The PDK used here is ASAP7 with modified .lib files: the timing, capacitance and power values were changed, while the .lef, .gds and wire RC files are unchanged. All results below are for the modified .lib, and differ from what the original PDK gives.

===== config.mk =====
export PLATFORM = asap7
export DESIGN_NAME = instruction_loader
export DESIGN_NICKNAME = d
export VERILOG_FILES = /design/src/rtl/instruction_loader.sv
export SDC_FILE = /design/constraint.sdc
export NUM_CORES = 1
export LEC_CHECK = 0
export BUFFER_PORTS_ARGS = -buffer_cell BUFx2_ASAP7_75t_R
export CAP_MARGIN = 20
export CELL_PAD_IN_SITES_DETAIL_PLACEMENT = 1
export CELL_PAD_IN_SITES_GLOBAL_PLACEMENT = 2
export CORE_UTILIZATION = 39
export CORNER = WC
export CTS_BUF_LIST = BUFx4_ASAP7_75t_R BUFx8_ASAP7_75t_R BUFx16f_ASAP7_75t_R
export CTS_CLUSTER_SIZE = 20
export DETAILED_ROUTE_END_ITERATION = 10
export GPL_TIMING_DRIVEN = 0
export PLACE_DENSITY_LB_ADDON = 0.05
export SETUP_SLACK_MARGIN = 20.0
export SLEW_MARGIN = 0
export SYNTH_ARGS = -nofsm -noshare
export SYNTH_HDL_FRONTEND = slang
export SYNTH_SLANG_ARGS = --single-unit
export WC_NLDM_LIB_FILES = /design/modified/asap7sc7p5t_AO_RVT_SS_nldm_211120.lib /design/modified/asap7sc7p5t_INVBUF_RVT_SS_nldm_220122.lib /design/modified/asap7sc7p5t_OA_RVT_SS_nldm_211120.lib /design/modified/asap7sc7p5t_SIMPLE_RVT_SS_nldm_211120.lib /design/modified/asap7sc7p5t_SEQ_RVT_SS_nldm_220123.lib

===== constraint.sdc =====
# times in ps, capacitances in fF
create_clock -name clk -period 827 [get_ports clk]
set_input_delay 0 -clock clk [delete_from_list [all_inputs] [get_ports clk]]
set_output_delay 0 -clock clk [all_outputs]
set_load 1 [all_outputs]

===== src/rtl/instruction_loader.sv =====
// Boot-time instruction memory loader: assembles a byte stream (MSB first) into
// 32-bit words and writes them to consecutive addresses while holding the CPU.
module instruction_loader #(
  parameter int              ADDR_WIDTH  = 5,
  parameter int              DATA_WIDTH  = 32,
  parameter logic [5:0]      HALT_OPCODE = 6'b111111
) (
  input  logic                  clk,
  input  logic                  rst_n,
  input  logic                  start,
  input  logic [ADDR_WIDTH:0]   word_count,
  input  logic [7:0]            byte_in,
  input  logic                  byte_valid,
  output logic                  byte_ready,
  output logic                  wr_enable,
  output logic [ADDR_WIDTH-1:0] wr_addr,
  output logic [DATA_WIDTH-1:0] wr_data,
  output logic                  cpu_hold,
  output logic                  busy,
  output logic                  done,
  output logic [ADDR_WIDTH:0]   words_loaded
);

  localparam logic [ADDR_WIDTH:0]   DEPTH_CNT = {1'b1, {ADDR_WIDTH{1'b0}}};
  localparam logic [ADDR_WIDTH-1:0] LAST_ADDR = '1;

  typedef enum logic [1:0] {IDLE, RECV, WRITE, FINISH} state_t;

  state_t                state;
  logic [ADDR_WIDTH:0]   target;
  logic [ADDR_WIDTH-1:0] addr;
  logic [1:0]            byte_idx;
  logic [DATA_WIDTH-9:0] asm_word;

  logic                  byte_fire;
  logic [ADDR_WIDTH:0]   start_target;
  logic [ADDR_WIDTH:0]   loaded_next;
  logic                  last_word;

  assign byte_fire    = byte_valid && byte_ready;
  assign start_target = (word_count > DEPTH_CNT) ? DEPTH_CNT : word_count;
  assign loaded_next  = words_loaded + 1'b1;
  // Evaluated in WRITE, where wr_data already holds the word being stored.
  assign last_word    = (wr_data[DATA_WIDTH-1 -: 6] == HALT_OPCODE) ||
                        (loaded_next == target) ||
                        (addr == LAST_ADDR);

  // NOTE: all state and outputs use non-blocking assignments so every register
  // samples pre-edge values, independent of statement order.
  always_ff @(posedge clk or negedge rst_n) begin
    if (!rst_n) begin
      state        <= IDLE;
      target       <= '0;
      addr         <= '0;
      byte_idx     <= '0;
      asm_word     <= '0;
      byte_ready   <= 1'b0;
      wr_enable    <= 1'b0;
      wr_addr      <= '0;
      wr_data      <= '0;
      cpu_hold     <= 1'b0;
      busy         <= 1'b0;
      done         <= 1'b0;
      words_loaded <= '0;
    end else begin
      case (state)
        IDLE: begin
          if (start) begin
            target       <= start_target;
            addr         <= '0;
            byte_idx     <= '0;
            words_loaded <= '0;
            done         <= 1'b0;
            busy         <= 1'b1;
            cpu_hold     <= 1'b1;
            if (start_target != '0) begin
              state      <= RECV;
              byte_ready <= 1'b1;
            end else begin
              state      <= FINISH;
            end
          end
        end

        RECV: begin
          if (byte_fire) begin
            asm_word <= {asm_word[DATA_WIDTH-17:0], byte_in};
            byte_idx <= byte_idx + 1'b1;
            if (byte_idx == 2'd3) begin
              state      <= WRITE;
              byte_ready <= 1'b0;
              wr_enable  <= 1'b1;
              wr_addr    <= addr;
              wr_data    <= {asm_word, byte_in};
            end
          end
        end

        WRITE: begin
          wr_enable    <= 1'b0;
          words_loaded <= loaded_next;
          if (last_word) begin
            state <= FINISH;
          end else begin
            addr       <= addr + 1'b1;
            state      <= RECV;
            byte_ready <= 1'b1;
          end
        end

        FINISH: begin
          done     <= 1'b1;
          busy     <= 1'b0;
          cpu_hold <= 1'b0;
          state    <= IDLE;
        end

        default: state <= IDLE;
      endcase
    end
  end

endmodule


===== asap7_excerpts/config.mk =====
# From asap7/config.mk (excerpt)
# A value set with ?= is a default, which the design's own settings replace.
export DONT_USE_CELLS          = *x1p*_ASAP7* *xp*_ASAP7*
export DONT_USE_CELLS          += SDF* ICG*
export IO_PLACER_H             ?= M4
export IO_PLACER_V             ?= M5
export MIN_ROUTING_LAYER       ?= M2
export MIN_CLK_ROUTING_LAYER   ?= M4
export MAX_ROUTING_LAYER       ?= M7

===== asap7_excerpts/tech.lef =====
# From asap7/lef/asap7_tech_1x_201209.lef (excerpt)
LAYER M1
  TYPE ROUTING ;
  DIRECTION VERTICAL ;
  PITCH 0.036 ;
  WIDTH 0.018 ;
END M1
LAYER M2
  TYPE ROUTING ;
  DIRECTION HORIZONTAL ;
  WIDTH 0.018 ;
  PITCH 0.045 0.036 ;
END M2
LAYER M3
  TYPE ROUTING ;
  DIRECTION VERTICAL ;
  PITCH 0.036 ;
  WIDTH 0.018 ;
END M3
LAYER M4
  TYPE ROUTING ;
  DIRECTION HORIZONTAL ;
  PITCH 0.048 ;
  WIDTH 0.024 ;
END M4
LAYER M5
  TYPE ROUTING ;
  DIRECTION VERTICAL ;
  PITCH 0.048 ;
  WIDTH 0.024 ;
END M5
LAYER M6
  TYPE ROUTING ;
  DIRECTION HORIZONTAL ;
  PITCH 0.064 ;
  WIDTH 0.032 ;
END M6
LAYER M7
  TYPE ROUTING ;
  DIRECTION VERTICAL ;
  PITCH 0.064 ;
  WIDTH 0.032 ;
  TYPE ROUTING ;
  DIRECTION VERTICAL ;
END M7
# From asap7/lef/asap7sc7p5t_28_R_1x_220121a.lef (excerpt)
SITE asap7sc7p5t
  CLASS CORE ;
  SIZE 0.054 BY 0.270 ;
END asap7sc7p5t

===== asap7_excerpts/setRC.tcl =====
# From asap7/setRC.tcl (excerpt)
# Resistance in kohm and capacitance in fF, per um of wire. Final timing uses extracted values instead.
set_layer_rc -layer M2 -resistance 4.62311E-02 -capacitance 1.84542E-01
set_layer_rc -layer M3 -resistance 3.63251E-02 -capacitance 1.53955E-01
set_layer_rc -layer M4 -resistance 2.03083E-02 -capacitance 1.89434E-01
set_layer_rc -layer M5 -resistance 1.93005E-02 -capacitance 1.71593E-01
set_layer_rc -layer M6 -resistance 1.18619E-02 -capacitance 1.76146E-01
set_layer_rc -layer M7 -resistance 1.25311E-02 -capacitance 1.47030E-01
set_wire_rc -signal -resistance 3.23151E-02 -capacitance 1.73323E-01
set_wire_rc -clock -resistance 5.13971E-02 -capacitance 1.44549E-01

===== asap7_excerpts/modified/cells.lib =====
/* modified .lib (not the original values) */
/* An excerpt, not the whole library; the values are the modified ones that the flow read. Cells:
   for some kinds of gate, the type with the most total area after synthesis. Some cells of the
   worst setup path after synthesis are included. Some of that path's arcs have their delay table,
   with only the index points near the path's slews and loads. Where several tables fit an arc's
   edges, the slowest sets its delay; tables that set no delay on this path are left out. The other
   tables are samples, cut to their first index points. Units and nominal conditions, the same in
   each file, are given once. Everything else is left out. */
/* /design/modified/asap7sc7p5t_AO_RVT_SS_nldm_211120.lib (modified) */
library (asap7sc7p5t_AO_RVT_SS_nldm_211120) {
  delay_model : table_lookup;
  capacitive_load_unit (1,ff);
  leakage_power_unit : "1pW";
  time_unit : "1ps";
  voltage_unit : "1V";
  input_threshold_pct_fall : 50;
  input_threshold_pct_rise : 50;
  nom_voltage : 0.63;
  output_threshold_pct_fall : 50;
  output_threshold_pct_rise : 50;
  slew_lower_threshold_pct_fall : 10;
  slew_lower_threshold_pct_rise : 10;
  slew_upper_threshold_pct_fall : 90;
  slew_upper_threshold_pct_rise : 90;
  lu_table_template (delay_template_7x7_x1) {
    variable_1 : input_net_transition;
    variable_2 : total_output_net_capacitance;
  }
  cell (AO21x1_ASAP7_75t_R) {
    area : 0.08748;
    leakage_power () {
      value : 2249.75;
    }
    pin (Y) {
      direction : output;
      function : "(A1 * A2) + (B)";
    }
    pin (A1) {
      direction : input;
      capacitance : 0.44762;
    }
    pin (A2) {
      direction : input;
      capacitance : 0.459579;
    }
    pin (B) {
      direction : input;
      capacitance : 0.460353;
    }
  }
  cell (AO221x1_ASAP7_75t_R) {
    area : 0.1458;
    pin (Y) {
      direction : output;
      function : "(A1 * A2) + (B1 * B2) + (C)";
      timing () {
        related_pin : "C";
        timing_sense : positive_unate;
        timing_type : combinational;
        when : "(A1 * !A2 * B1 * !B2)";
        cell_fall (delay_template_7x7_x1) {
          index_1 ("5, 10, 20, 40");
          index_2 ("0.72, 1.44");
          values ( \
            "55.2062, 62.0878", \
            "56.7226, 63.606", \
            "59.4553, 66.3362", \
            "64.9717, 71.8411" \
          );
        }
      }
    }
    pin (A1) {
      direction : input;
      capacitance : 0.380325;
    }
    pin (A2) {
      direction : input;
      capacitance : 0.352061;
    }
    pin (B1) {
      direction : input;
      capacitance : 0.420781;
    }
    pin (B2) {
      direction : input;
      capacitance : 0.392423;
    }
    pin (C) {
      direction : input;
      capacitance : 0.389669;
    }
  }
}
/* /design/modified/asap7sc7p5t_INVBUF_RVT_SS_nldm_220122.lib (modified) */
library (asap7sc7p5t_INVBUF_RVT_SS_nldm_211120) {
  lu_table_template (delay_template_7x7_x1) {
    variable_1 : input_net_transition;
    variable_2 : total_output_net_capacitance;
  }
  cell (BUFx2_ASAP7_75t_R) {
    area : 0.0729;
    leakage_power () {
      value : 2036.77;
    }
    pin (Y) {
      direction : output;
      function : "A";
    }
    pin (A) {
      direction : input;
      capacitance : 0.420395;
    }
  }
  cell (BUFx6f_ASAP7_75t_R) {
    area : 0.1458;
    pin (Y) {
      direction : output;
      function : "A";
      timing () {
        related_pin : "A";
        timing_sense : positive_unate;
        timing_type : combinational;
        cell_fall (delay_template_7x7_x1) {
          index_1 ("20, 40, 80");
          index_2 ("2.88, 5.76");
          values ( \
            "45.517, 50.8642", \
            "56.3883, 61.772", \
            "72.3967, 78.1852" \
          );
        }
      }
    }
    pin (A) {
      direction : input;
      capacitance : 0.928969;
    }
  }
  cell (INVx1_ASAP7_75t_R) {
    area : 0.04374;
    leakage_power () {
      value : 707.158;
    }
    pin (Y) {
      direction : output;
      function : "!A";
      timing () {
        related_pin : "A";
        timing_sense : negative_unate;
        timing_type : combinational;
        cell_rise (delay_template_7x7_x1) {
          index_1 ("5, 10, 20");
          index_2 ("0.72, 1.44");
          values ( \
            "15.1028, 22.2274", \
            "17.7924, 24.9662", \
            "23.1192, 30.4438" \
          );
        }
      }
    }
    pin (A) {
      direction : input;
      capacitance : 0.567191;
    }
  }
}
/* /design/modified/asap7sc7p5t_OA_RVT_SS_nldm_211120.lib (modified) */
library (asap7sc7p5t_OA_RVT_SS_nldm_211120) {
  lu_table_template (delay_template_7x7_x1) {
    variable_1 : input_net_transition;
    variable_2 : total_output_net_capacitance;
  }
  power_lut_template (power_template_7x7_x1) {
    variable_1 : input_transition_time;
    variable_2 : total_output_net_capacitance;
  }
  cell (OA21x2_ASAP7_75t_R) {
    area : 0.10206;
    leakage_power () {
      value : 2345.94;
    }
    pin (Y) {
      direction : output;
      function : "(A1 * B) + (A2 * B)";
      timing () {
        related_pin : "A2";
        timing_sense : positive_unate;
        timing_type : combinational;
        cell_fall (delay_template_7x7_x1) {
          index_1 ("40, 80");
          index_2 ("1.44, 2.88, 5.76");
          values ( \
            "62.2419, 69.3072, 80.6208", \
            "76.1515, 83.4823, 95.4544" \
          );
        }
      }
      internal_power () {
        related_pin : "B";
        when : "(!A1 * A2)";
        rise_power (power_template_7x7_x1) {
          index_1 ("5, 10");
          index_2 ("1.44, 2.88, 5.76");
          values ( \
            "0.110123, 0.114961, 0.119468", \
            "0.108582, 0.11325, 0.117834" \
          );
        }
      }
    }
    pin (A1) {
      direction : input;
      capacitance : 0.430924;
    }
    pin (A2) {
      direction : input;
      capacitance : 0.456056;
    }
    pin (B) {
      direction : input;
      capacitance : 0.446551;
    }
  }
}
/* /design/modified/asap7sc7p5t_SIMPLE_RVT_SS_nldm_211120.lib (modified) */
library (asap7sc7p5t_SIMPLE_RVT_SS_nldm_211120) {
  lu_table_template (delay_template_7x7_x1) {
    variable_1 : input_net_transition;
    variable_2 : total_output_net_capacitance;
  }
  power_lut_template (power_template_7x7_x1) {
    variable_1 : input_transition_time;
    variable_2 : total_output_net_capacitance;
  }
  cell (AND2x2_ASAP7_75t_R) {
    area : 0.08748;
    leakage_power () {
      value : 2664.98;
    }
    pin (Y) {
      direction : output;
      function : "(A * B)";
    }
    pin (A) {
      direction : input;
      capacitance : 0.528045;
    }
    pin (B) {
      direction : input;
      capacitance : 0.578658;
    }
  }
  cell (AND5x1_ASAP7_75t_R) {
    area : 0.11664;
    pin (Y) {
      direction : output;
      function : "(A * B * C * D * E)";
      timing () {
        related_pin : "E";
        timing_sense : positive_unate;
        timing_type : combinational;
        cell_fall (delay_template_7x7_x1) {
          index_1 ("10, 20, 40");
          index_2 ("5.76, 11.52");
          values ( \
            "109.643, 160.568", \
            "115.663, 166.582", \
            "129.003, 179.922" \
          );
        }
      }
    }
    pin (A) {
      direction : input;
      capacitance : 0.567608;
    }
    pin (B) {
      direction : input;
      capacitance : 0.511041;
    }
    pin (C) {
      direction : input;
      capacitance : 0.509479;
    }
    pin (D) {
      direction : input;
      capacitance : 0.509139;
    }
    pin (E) {
      direction : input;
      capacitance : 0.554003;
    }
  }
  cell (NAND2x1_ASAP7_75t_R) {
    area : 0.08748;
    leakage_power () {
      value : 1560.45;
    }
    pin (Y) {
      direction : output;
      function : "(!A) + (!B)";
      timing () {
        related_pin : "A";
        timing_sense : negative_unate;
        timing_type : combinational;
        cell_rise (delay_template_7x7_x1) {
          index_1 ("5, 10, 20");
          index_2 ("0.72, 1.44");
          values ( \
            "25.0597, 33.0058", \
            "27.8123, 35.8266", \
            "33.7349, 41.7005" \
          );
        }
      }
      internal_power () {
        related_pin : "B";
        rise_power (power_template_7x7_x1) {
          index_1 ("5, 10");
          index_2 ("0.72, 1.44");
          values ( \
            "0.143996, 0.1485", \
            "0.138082, 0.143721" \
          );
        }
      }
    }
    pin (A) {
      direction : input;
      capacitance : 0.776915;
    }
    pin (B) {
      direction : input;
      capacitance : 0.776533;
    }
  }
  cell (NOR2x1_ASAP7_75t_R) {
    area : 0.08748;
    leakage_power () {
      value : 1271.38;
    }
    pin (Y) {
      direction : output;
      function : "(!A * !B)";
      timing () {
        related_pin : "A";
        timing_sense : negative_unate;
        timing_type : combinational;
        cell_rise (delay_template_7x7_x1) {
          index_1 ("5, 10, 20");
          index_2 ("0.72, 1.44");
          values ( \
            "13.8053, 18.4089", \
            "15.421, 20.0588", \
            "18.2182, 22.8906" \
          );
        }
      }
    }
    pin (A) {
      direction : input;
      capacitance : 0.836782;
    }
    pin (B) {
      direction : input;
      capacitance : 0.850532;
    }
  }
  cell (OR4x1_ASAP7_75t_R) {
    area : 0.10206;
    leakage_power () {
      value : 1012.29;
    }
    pin (Y) {
      direction : output;
      function : "(A) + (B) + (C) + (D)";
    }
    pin (A) {
      direction : input;
      capacitance : 0.620467;
    }
    pin (B) {
      direction : input;
      capacitance : 0.571066;
    }
    pin (C) {
      direction : input;
      capacitance : 0.566555;
    }
    pin (D) {
      direction : input;
      capacitance : 0.58794;
    }
  }
  cell (OR5x1_ASAP7_75t_R) {
    area : 0.11664;
    pin (Y) {
      direction : output;
      function : "(A) + (B) + (C) + (D) + (E)";
      timing () {
        related_pin : "C";
        timing_sense : positive_unate;
        timing_type : combinational;
        cell_fall (delay_template_7x7_x1) {
          index_1 ("20, 40");
          index_2 ("1.44, 2.88");
          values ( \
            "125.055, 143.153", \
            "130.572, 148.683" \
          );
        }
      }
    }
    pin (A) {
      direction : input;
      capacitance : 0.541025;
    }
    pin (B) {
      direction : input;
      capacitance : 0.486908;
    }
    pin (C) {
      direction : input;
      capacitance : 0.485177;
    }
    pin (D) {
      direction : input;
      capacitance : 0.486611;
    }
    pin (E) {
      direction : input;
      capacitance : 0.52827;
    }
  }
  cell (TIEHIx1_ASAP7_75t_R) {
    area : 0.04374;
    leakage_power () {
      value : 0.84639;
    }
    pin (H) {
      direction : output;
      function : "1";
    }
  }
  cell (XNOR2x1_ASAP7_75t_R) {
    area : 0.17496;
    pin (Y) {
      direction : output;
      function : "(A * B) + (!A * !B)";
      timing () {
        related_pin : "A";
        timing_sense : positive_unate;
        timing_type : combinational;
        when : "B";
        cell_fall (delay_template_7x7_x1) {
          index_1 ("40, 80, 160");
          index_2 ("0.72, 1.44, 2.88");
          values ( \
            "53.8704, 59.0344, 68.5354", \
            "66.842, 72.3392, 82.0974", \
            "83.8345, 89.648, 99.9341" \
          );
        }
      }
    }
    pin (A) {
      direction : input;
      capacitance : 1.35131;
    }
    pin (B) {
      direction : input;
      capacitance : 1.35986;
    }
  }
  cell (XOR2x2_ASAP7_75t_R) {
    area : 0.16038;
    leakage_power () {
      value : 4476.48;
    }
    pin (Y) {
      direction : output;
      function : "(A * !B) + (!A * B)";
    }
    pin (A) {
      direction : input;
      capacitance : 0.821837;
    }
    pin (B) {
      direction : input;
      capacitance : 0.874121;
    }
  }
}
/* /design/modified/asap7sc7p5t_SEQ_RVT_SS_nldm_220123.lib (modified) */
library (asap7sc7p5t_SEQ_RVT_SS_nldm_220123) {
  lu_table_template (delay_template_7x7) {
    variable_1 : input_net_transition;
    variable_2 : total_output_net_capacitance;
  }
  power_lut_template (passive_power_template_7x1) {
    variable_1 : input_transition_time;
  }
  cell (DFFASRHQNx1_ASAP7_75t_R) {
    area : 0.37908;
    leakage_power () {
      value : 4284.7;
    }
    pin (QN) {
      direction : output;
      function : "IQN";
      timing () {
        related_pin : "CLK";
        timing_sense : non_unate;
        timing_type : rising_edge;
        cell_fall (delay_template_7x7) {
          index_1 ("5, 10");
          index_2 ("0.72, 1.44");
          values ( \
            "99.6282, 111.226", \
            "101.9, 113.524" \
          );
        }
      }
    }
    pin (CLK) {
      direction : input;
      capacitance : 0.460021;
      internal_power () {
        when : "(!D * !RESETN * !SETN * !QN)";
        rise_power (passive_power_template_7x1) {
          index_1 ("5, 10");
          values ( \
            "0.140097, 0.139059" \
          );
        }
      }
    }
    pin (D) {
      direction : input;
      capacitance : 0.55948;
    }
    pin (RESETN) {
      direction : input;
      capacitance : 0.746267;
    }
    pin (SETN) {
      direction : input;
      capacitance : 1.08799;
    }
    ff (IQN,IQNN) {
      clear : "!SETN";
      clocked_on : "CLK";
      next_state : "!D";
      preset : "!RESETN";
    }
  }
}

Results with the modified .lib:
The excerpt's cells in the synthesized netlist
{ "synth_cell_usage": {"columns": ["cell_type", "n", "area_um2"], "rows": [
  ["DFFASRHQNx1", 86, 32.601],
  ["OA21x2", 37, 3.776],
  ["NAND2x1", 33, 2.887],
  ["AO21x1", 32, 2.799],
  ["INVx1", 62, 2.712],
  ["AND2x2", 27, 2.362],
  ["BUFx2", 22, 1.604],
  ["NOR2x1", 11, 0.962],
  ["OR4x1", 9, 0.919],
  ["XOR2x2", 5, 0.802],
  ["AO221x1", 4, 0.583],
  ["BUFx6f", 4, 0.583],
  ["OR5x1", 5, 0.583],
  ["XNOR2x1", 2, 0.350],
  ["AND5x1", 2, 0.233],
  ["TIEHIx1", 1, 0.044],
  ["other types (16)", 60, 6.459],
  ["all cells", 402, 60.259]
]} }

Cell delays on the worst setup path before layout
No wires, ideal clock.
{ "synth_launch": {"kind": "reg-to-reg", "launch_clk_at_ps": 0.0} }
{ "synth_arcs": {"columns": ["cell_type", "arc", "edge_in_out", "in_slew_ps", "load_fF", "cell_delay_ps", "t_out_ps"], "rows": [
  ["DFFASRHQNx1", "CLK->QN", "rise->fall", 0.0, 0.93, 100.7, 100.7],
  ["BUFx6f", "A->Y", "fall->fall", 47.0, 3.81, 60.9, 161.6],
  ["OR5x1", "C->Y", "fall->fall", 23.6, 2.10, 134.4, 296.0],
  ["XNOR2x1", "A->Y", "fall->fall", 67.0, 0.61, 61.8, 357.8],
  ["OR3x1", "A->Y", "fall->fall", 30.4, 1.30, 81.9, 439.8],
  ["OA21x2", "A2->Y", "fall->fall", 40.2, 0.93, 59.8, 499.6],
  ["BUFx6f", "A->Y", "fall->fall", 20.8, 4.21, 48.4, 548.0],
  ["AND5x1", "E->Y", "fall->fall", 22.9, 0.39, 70.1, 618.1],
  ["AO221x1", "C->Y", "fall->fall", 20.0, 0.93, 61.4, 679.6],
  ["BUFx6f", "A->Y", "fall->fall", 27.4, 0.55, 45.2, 724.7]
]} }
{ "synth_capture": {"arrival_time_ps": 724.7, "required_time_ps": 812.1, "slack_ps": 87.3} }

Results with the modified .lib:
==> results.txt <==
The flow ran to the end, and the final reports show no timing, DRC or antenna violations. In the routed layout, each cell is associated on average with a via count of 5.98. The clock transition time at the flip-flop clock pins of the worst setup and hold paths came out at 65 ps. For the overall fraction of global-route tracks in use, the log shows 0.0758. For this run, the leading register cell type out of synthesis is DFFASRHQNx1_ASAP7_75t_R. The logs give 0.513 for the final core area utilization and 0 for the antenna violation net count after detailed routing. The via count of the first global-routing pass is 4149. For the total via count in the routed design, the log shows 4216. The synthesized area divided by synthesized cell count is 0.150 sq um. The DRC violation count after routing is 0.

The critical path in this run is classified as register to register. Async set or reset register ratio after synthesis: 1.00. The post-synth design cell area is 60.3 sq um, and the final critical delay including setup and external delays is 783 ps. For this run, the detailed router's first-pass iteration total came to 4. The DRC marker count from the first detailed-route iteration was 64. CTS saw 86 sinks. The antenna cell count was 0. Dividing the detail-routed wire length by the instance count gives 1.77 um. The final setup violation count was 0; the data required time at the worst endpoint was 983 ps. The achievable clock frequency came out at 1280 MHz. The die covers 208 sq um. The first-pass GRT wire length was 2030 um; the M3 global-route usage was 0.141.

The cell occurring most often along the worst timing path is BUFx6f_ASAP7_75t_R. Fill cells in the final layout number 1070. The M2 track demand over resource in global routing was 0.183; the number of hold violations in the final report was 0. Compared with the post-synthesis result, the final layout area differs by 28.0%.

The logs give 629 for the net count reported at finish and 32.6 sq um for the sequential cell area. The run gives 0.488 as the worst slew margin relative to its limit. Type of the worst min-delay path: primary input to register. The wire-length estimate of the detail-placed layout is 911 um. Routability-driven placement finished with a final weighted congestion of 0.516. The floorplan has 45 rows.

In this run, synthesis produced a sequential element count of 86. The max-capacitance violation count came out at 0. Measured along the x axis, the die boundary spans 14.4 um. The run gives 0.0238 as the M4 global-route usage.

The H-tree was split into 3 levels. Global routing finished with a remaining overflow of 0. The root buffer cell chosen for the clock tree is BUFx4_ASAP7_75t_R.

Highest-utilization routing layer at the global route stage: M2. For the count of yosys warnings during synthesis, the log shows 1. TritonCTS built the clock tree. The final clock period utilization by the worst path is 0.946, and the setup TNS after final layout is 0 ps. Proportion of layout cells with a drive suffix above 1: 0.382.

Setup repair after global routing left no endpoint under its margin. The largest individual stage delay along the critical path comes from the cell DFFASRHQNx1_ASAP7_75t_R. At the worst endpoint, the arrival time is 938 ps. Power density of the placed cells: 4260 nW/um^2. The max-slew violation total from the final report was 0; the number of I/O pins was 66. The sequential share of the synthesized area is 0.541, and the total CTS buffers is 9.

The multi-input combinational cells in the finished layout cover a total of 22.2 sq um. Across the routed clock network, the largest skew measured is 10.3 ps. For the pin count of the biggest net entering global routing, the log shows 33.

The worst setup path is captured at a register. The starting density of the core was 0.401. The tools report the startpoint type of the worst setup path as a register.

After synthesis, the netlist uses 32 different library cells. The maximum vdd drop is 0.960 mV, and the clock tree buffer depth is 2. Leakage power: 843 nW. The die height was 14.4 um; the peak per-stage delay on the critical path was 129 ps. Input and output buffers added on the ports amount to 65. The maximum fanout along the worst path is 7, and the core outline area is 150 sq um. For the pin with the worst max-slew slack, the measured transition is 164 ps. Insertion delay to the later sink of the worst-skew pair: 156 ps. The gate count after technology mapping was 402.

The final routed wirelength across all metal layers was 1250 um. Walking the worst path, the cells encountered are BUFx6f > OR4x1 > XNOR2x1 > OR3x1 > OA21x2 > BUFx6f > AND5x1 > AO221x1 > BUFx6f.
power by group:
| part | internal (mW) | switching, mW | total (mW) |
|---|---|---|---|
| Sequential | 0.103 | 0.0262 | 0.129 |
| Clock | 0.0132 | 0.0334 | 0.0467 |
| Combinational | 0.0673 | 0.0850 | 0.153 |
final timing paths:
path                                  from      endpoint  slack [ps]  cells after the start
setup / recovery           words_loaded[2]       addr[3]          44                      9
max in group asynchronous            rst_n       addr[3]         554                      8
hold / removal               word_count[5]     target[3]          11                      5
hold reg to reg                asm_word[9]  asm_word[17]         108                      1
min in group asynchronous            rst_n    wr_data[2]          26                      6
setup reg to reg           words_loaded[2]       addr[3]          44                      9
registers in the layout (all words and copies together) (netlist names):
| register | cells |
|---|---|
| addr | 5 |
| asm_word | 24 |
| busy | 1 |
| byte_idx | 2 |
| byte_ready | 1 |
| done | 1 |
| state | 2 |
| target | 6 |
| words_loaded | 6 |
| wr_addr | 5 |
| wr_data | 32 |
| wr_enable | 1 |
critical path: cells and delay by family (launching register included):
| kind | cells | cell delay [ps] |
|---|---|---|
| XOR/XNOR | 1 | 67 |
| buffers and inverters | 3 | 161 |
| AND/OR/NAND/NOR | 3 | 295 |
| AO/OA/AOI/OAI | 2 | 127 |
| flip-flops | 1 | 129 |
synth_stat cells (3+ instances only):
cell type	instances	area, sq um
AND2x2_ASAP7_75t_R	27	2.36
INVx1_ASAP7_75t_R	62	2.71
AO221x1_ASAP7_75t_R	4	0.583
OR4x1_ASAP7_75t_R	9	0.919
NOR2x1_ASAP7_75t_R	11	0.962
OAI21x1_ASAP7_75t_R	4	0.467
BUFx2_ASAP7_75t_R	22	1.60
OR5x1_ASAP7_75t_R	5	0.583
NAND2x1_ASAP7_75t_R	33	2.89
DFFASRHQNx1_ASAP7_75t_R	86	32.6
AO32x1_ASAP7_75t_R	4	0.467
AOI21x1_ASAP7_75t_R	17	1.98
BUFx6f_ASAP7_75t_R	4	0.583
OA21x2_ASAP7_75t_R	37	3.78
AND3x1_ASAP7_75t_R	12	1.05
OR3x1_ASAP7_75t_R	7	0.612
AO21x1_ASAP7_75t_R	32	2.80
XNOR2x2_ASAP7_75t_R	3	0.481
XOR2x2_ASAP7_75t_R	5	0.802
cell families after synthesis:
logic type,count (synthesis),share of synthesized area
buf+inv,93,0.0890
flops,86,0.541
simple gates,111,0.168
compound gates,101,0.174
xor+xnor,10,0.0271
other cells,1,0.000726
metal layers:
| metal | routed length, um | up-vias |
|---|---|---|
| M2 | 558 | 2380 |
| M3 | 576 | 171 |
| M6 | 0 | 0 |
| M4 | 77 | 39 |
| M1 | - | 1626 |
| M7 | 0 | - |
| M5 | 37 | 0 |
layout make-up:
class                   count  share of cell area
flip-flops and latches     86               0.423
multi-input cells         222               0.289
repair buffers            113               0.115
tie cells                  86              0.0488
inverters                  63              0.0359
plain buffers              30              0.0342
well taps                  90              0.0340
clock buffers              10              0.0161
clock inverters             5             0.00435
cell usage in the layout (no fill, tap or decap), types with 2 or more instances in the layout:
cell                       n
AND4x2_ASAP7_75t_R         2
AO21x1_ASAP7_75t_R        32
BUFx4_ASAP7_75t_R          9
AND5x1_ASAP7_75t_R         2
INVx1_ASAP7_75t_R         62
NAND2x1_ASAP7_75t_R       33
OR4x1_ASAP7_75t_R          9
AND2x2_ASAP7_75t_R        27
DFFASRHQNx1_ASAP7_75t_R   86
BUFx3_ASAP7_75t_R          3
BUFx4f_ASAP7_75t_R         2
TIEHIx1_ASAP7_75t_R       86
AOI21x1_ASAP7_75t_R       17
XNOR2x2_ASAP7_75t_R        3
AO32x1_ASAP7_75t_R         4
OR5x1_ASAP7_75t_R          5
OR3x1_ASAP7_75t_R          7
AND3x1_ASAP7_75t_R        12
BUFx2_ASAP7_75t_R        129
BUFx6f_ASAP7_75t_R         6
XNOR2x1_ASAP7_75t_R        2
NOR2x1_ASAP7_75t_R        11
XOR2x2_ASAP7_75t_R         5
OR2x2_ASAP7_75t_R          2
OAI21x1_ASAP7_75t_R        4
INVx2_ASAP7_75t_R          4
AO221x1_ASAP7_75t_R        4
BUFx16f_ASAP7_75t_R        3
OA21x2_ASAP7_75t_R        37
stage by stage:
step                power [mW]  setup slack (ps)  instance area, sq um  std cells  hold WS (ps)
finish                   0.329              44.3                  77.1        705          10.6
global route             0.348              20.2                  77.1        705         0.435
CTS                      0.332              24.2                  77.0        704          1.69
detailed placement       0.280              40.4                  72.1        644          15.9
global placement         0.277              45.4                  71.3        642          60.7
floorplan                0.240              87.3                  64.0        487         -35.0
repair_timing:
item                       CTS  global route
setup buffers                0             1
hold buffers                45             0
setup endpoints to repair    0            21
hold endpoints to repair    87             0
No activity file was read; power rests on OpenSTA's default activity.
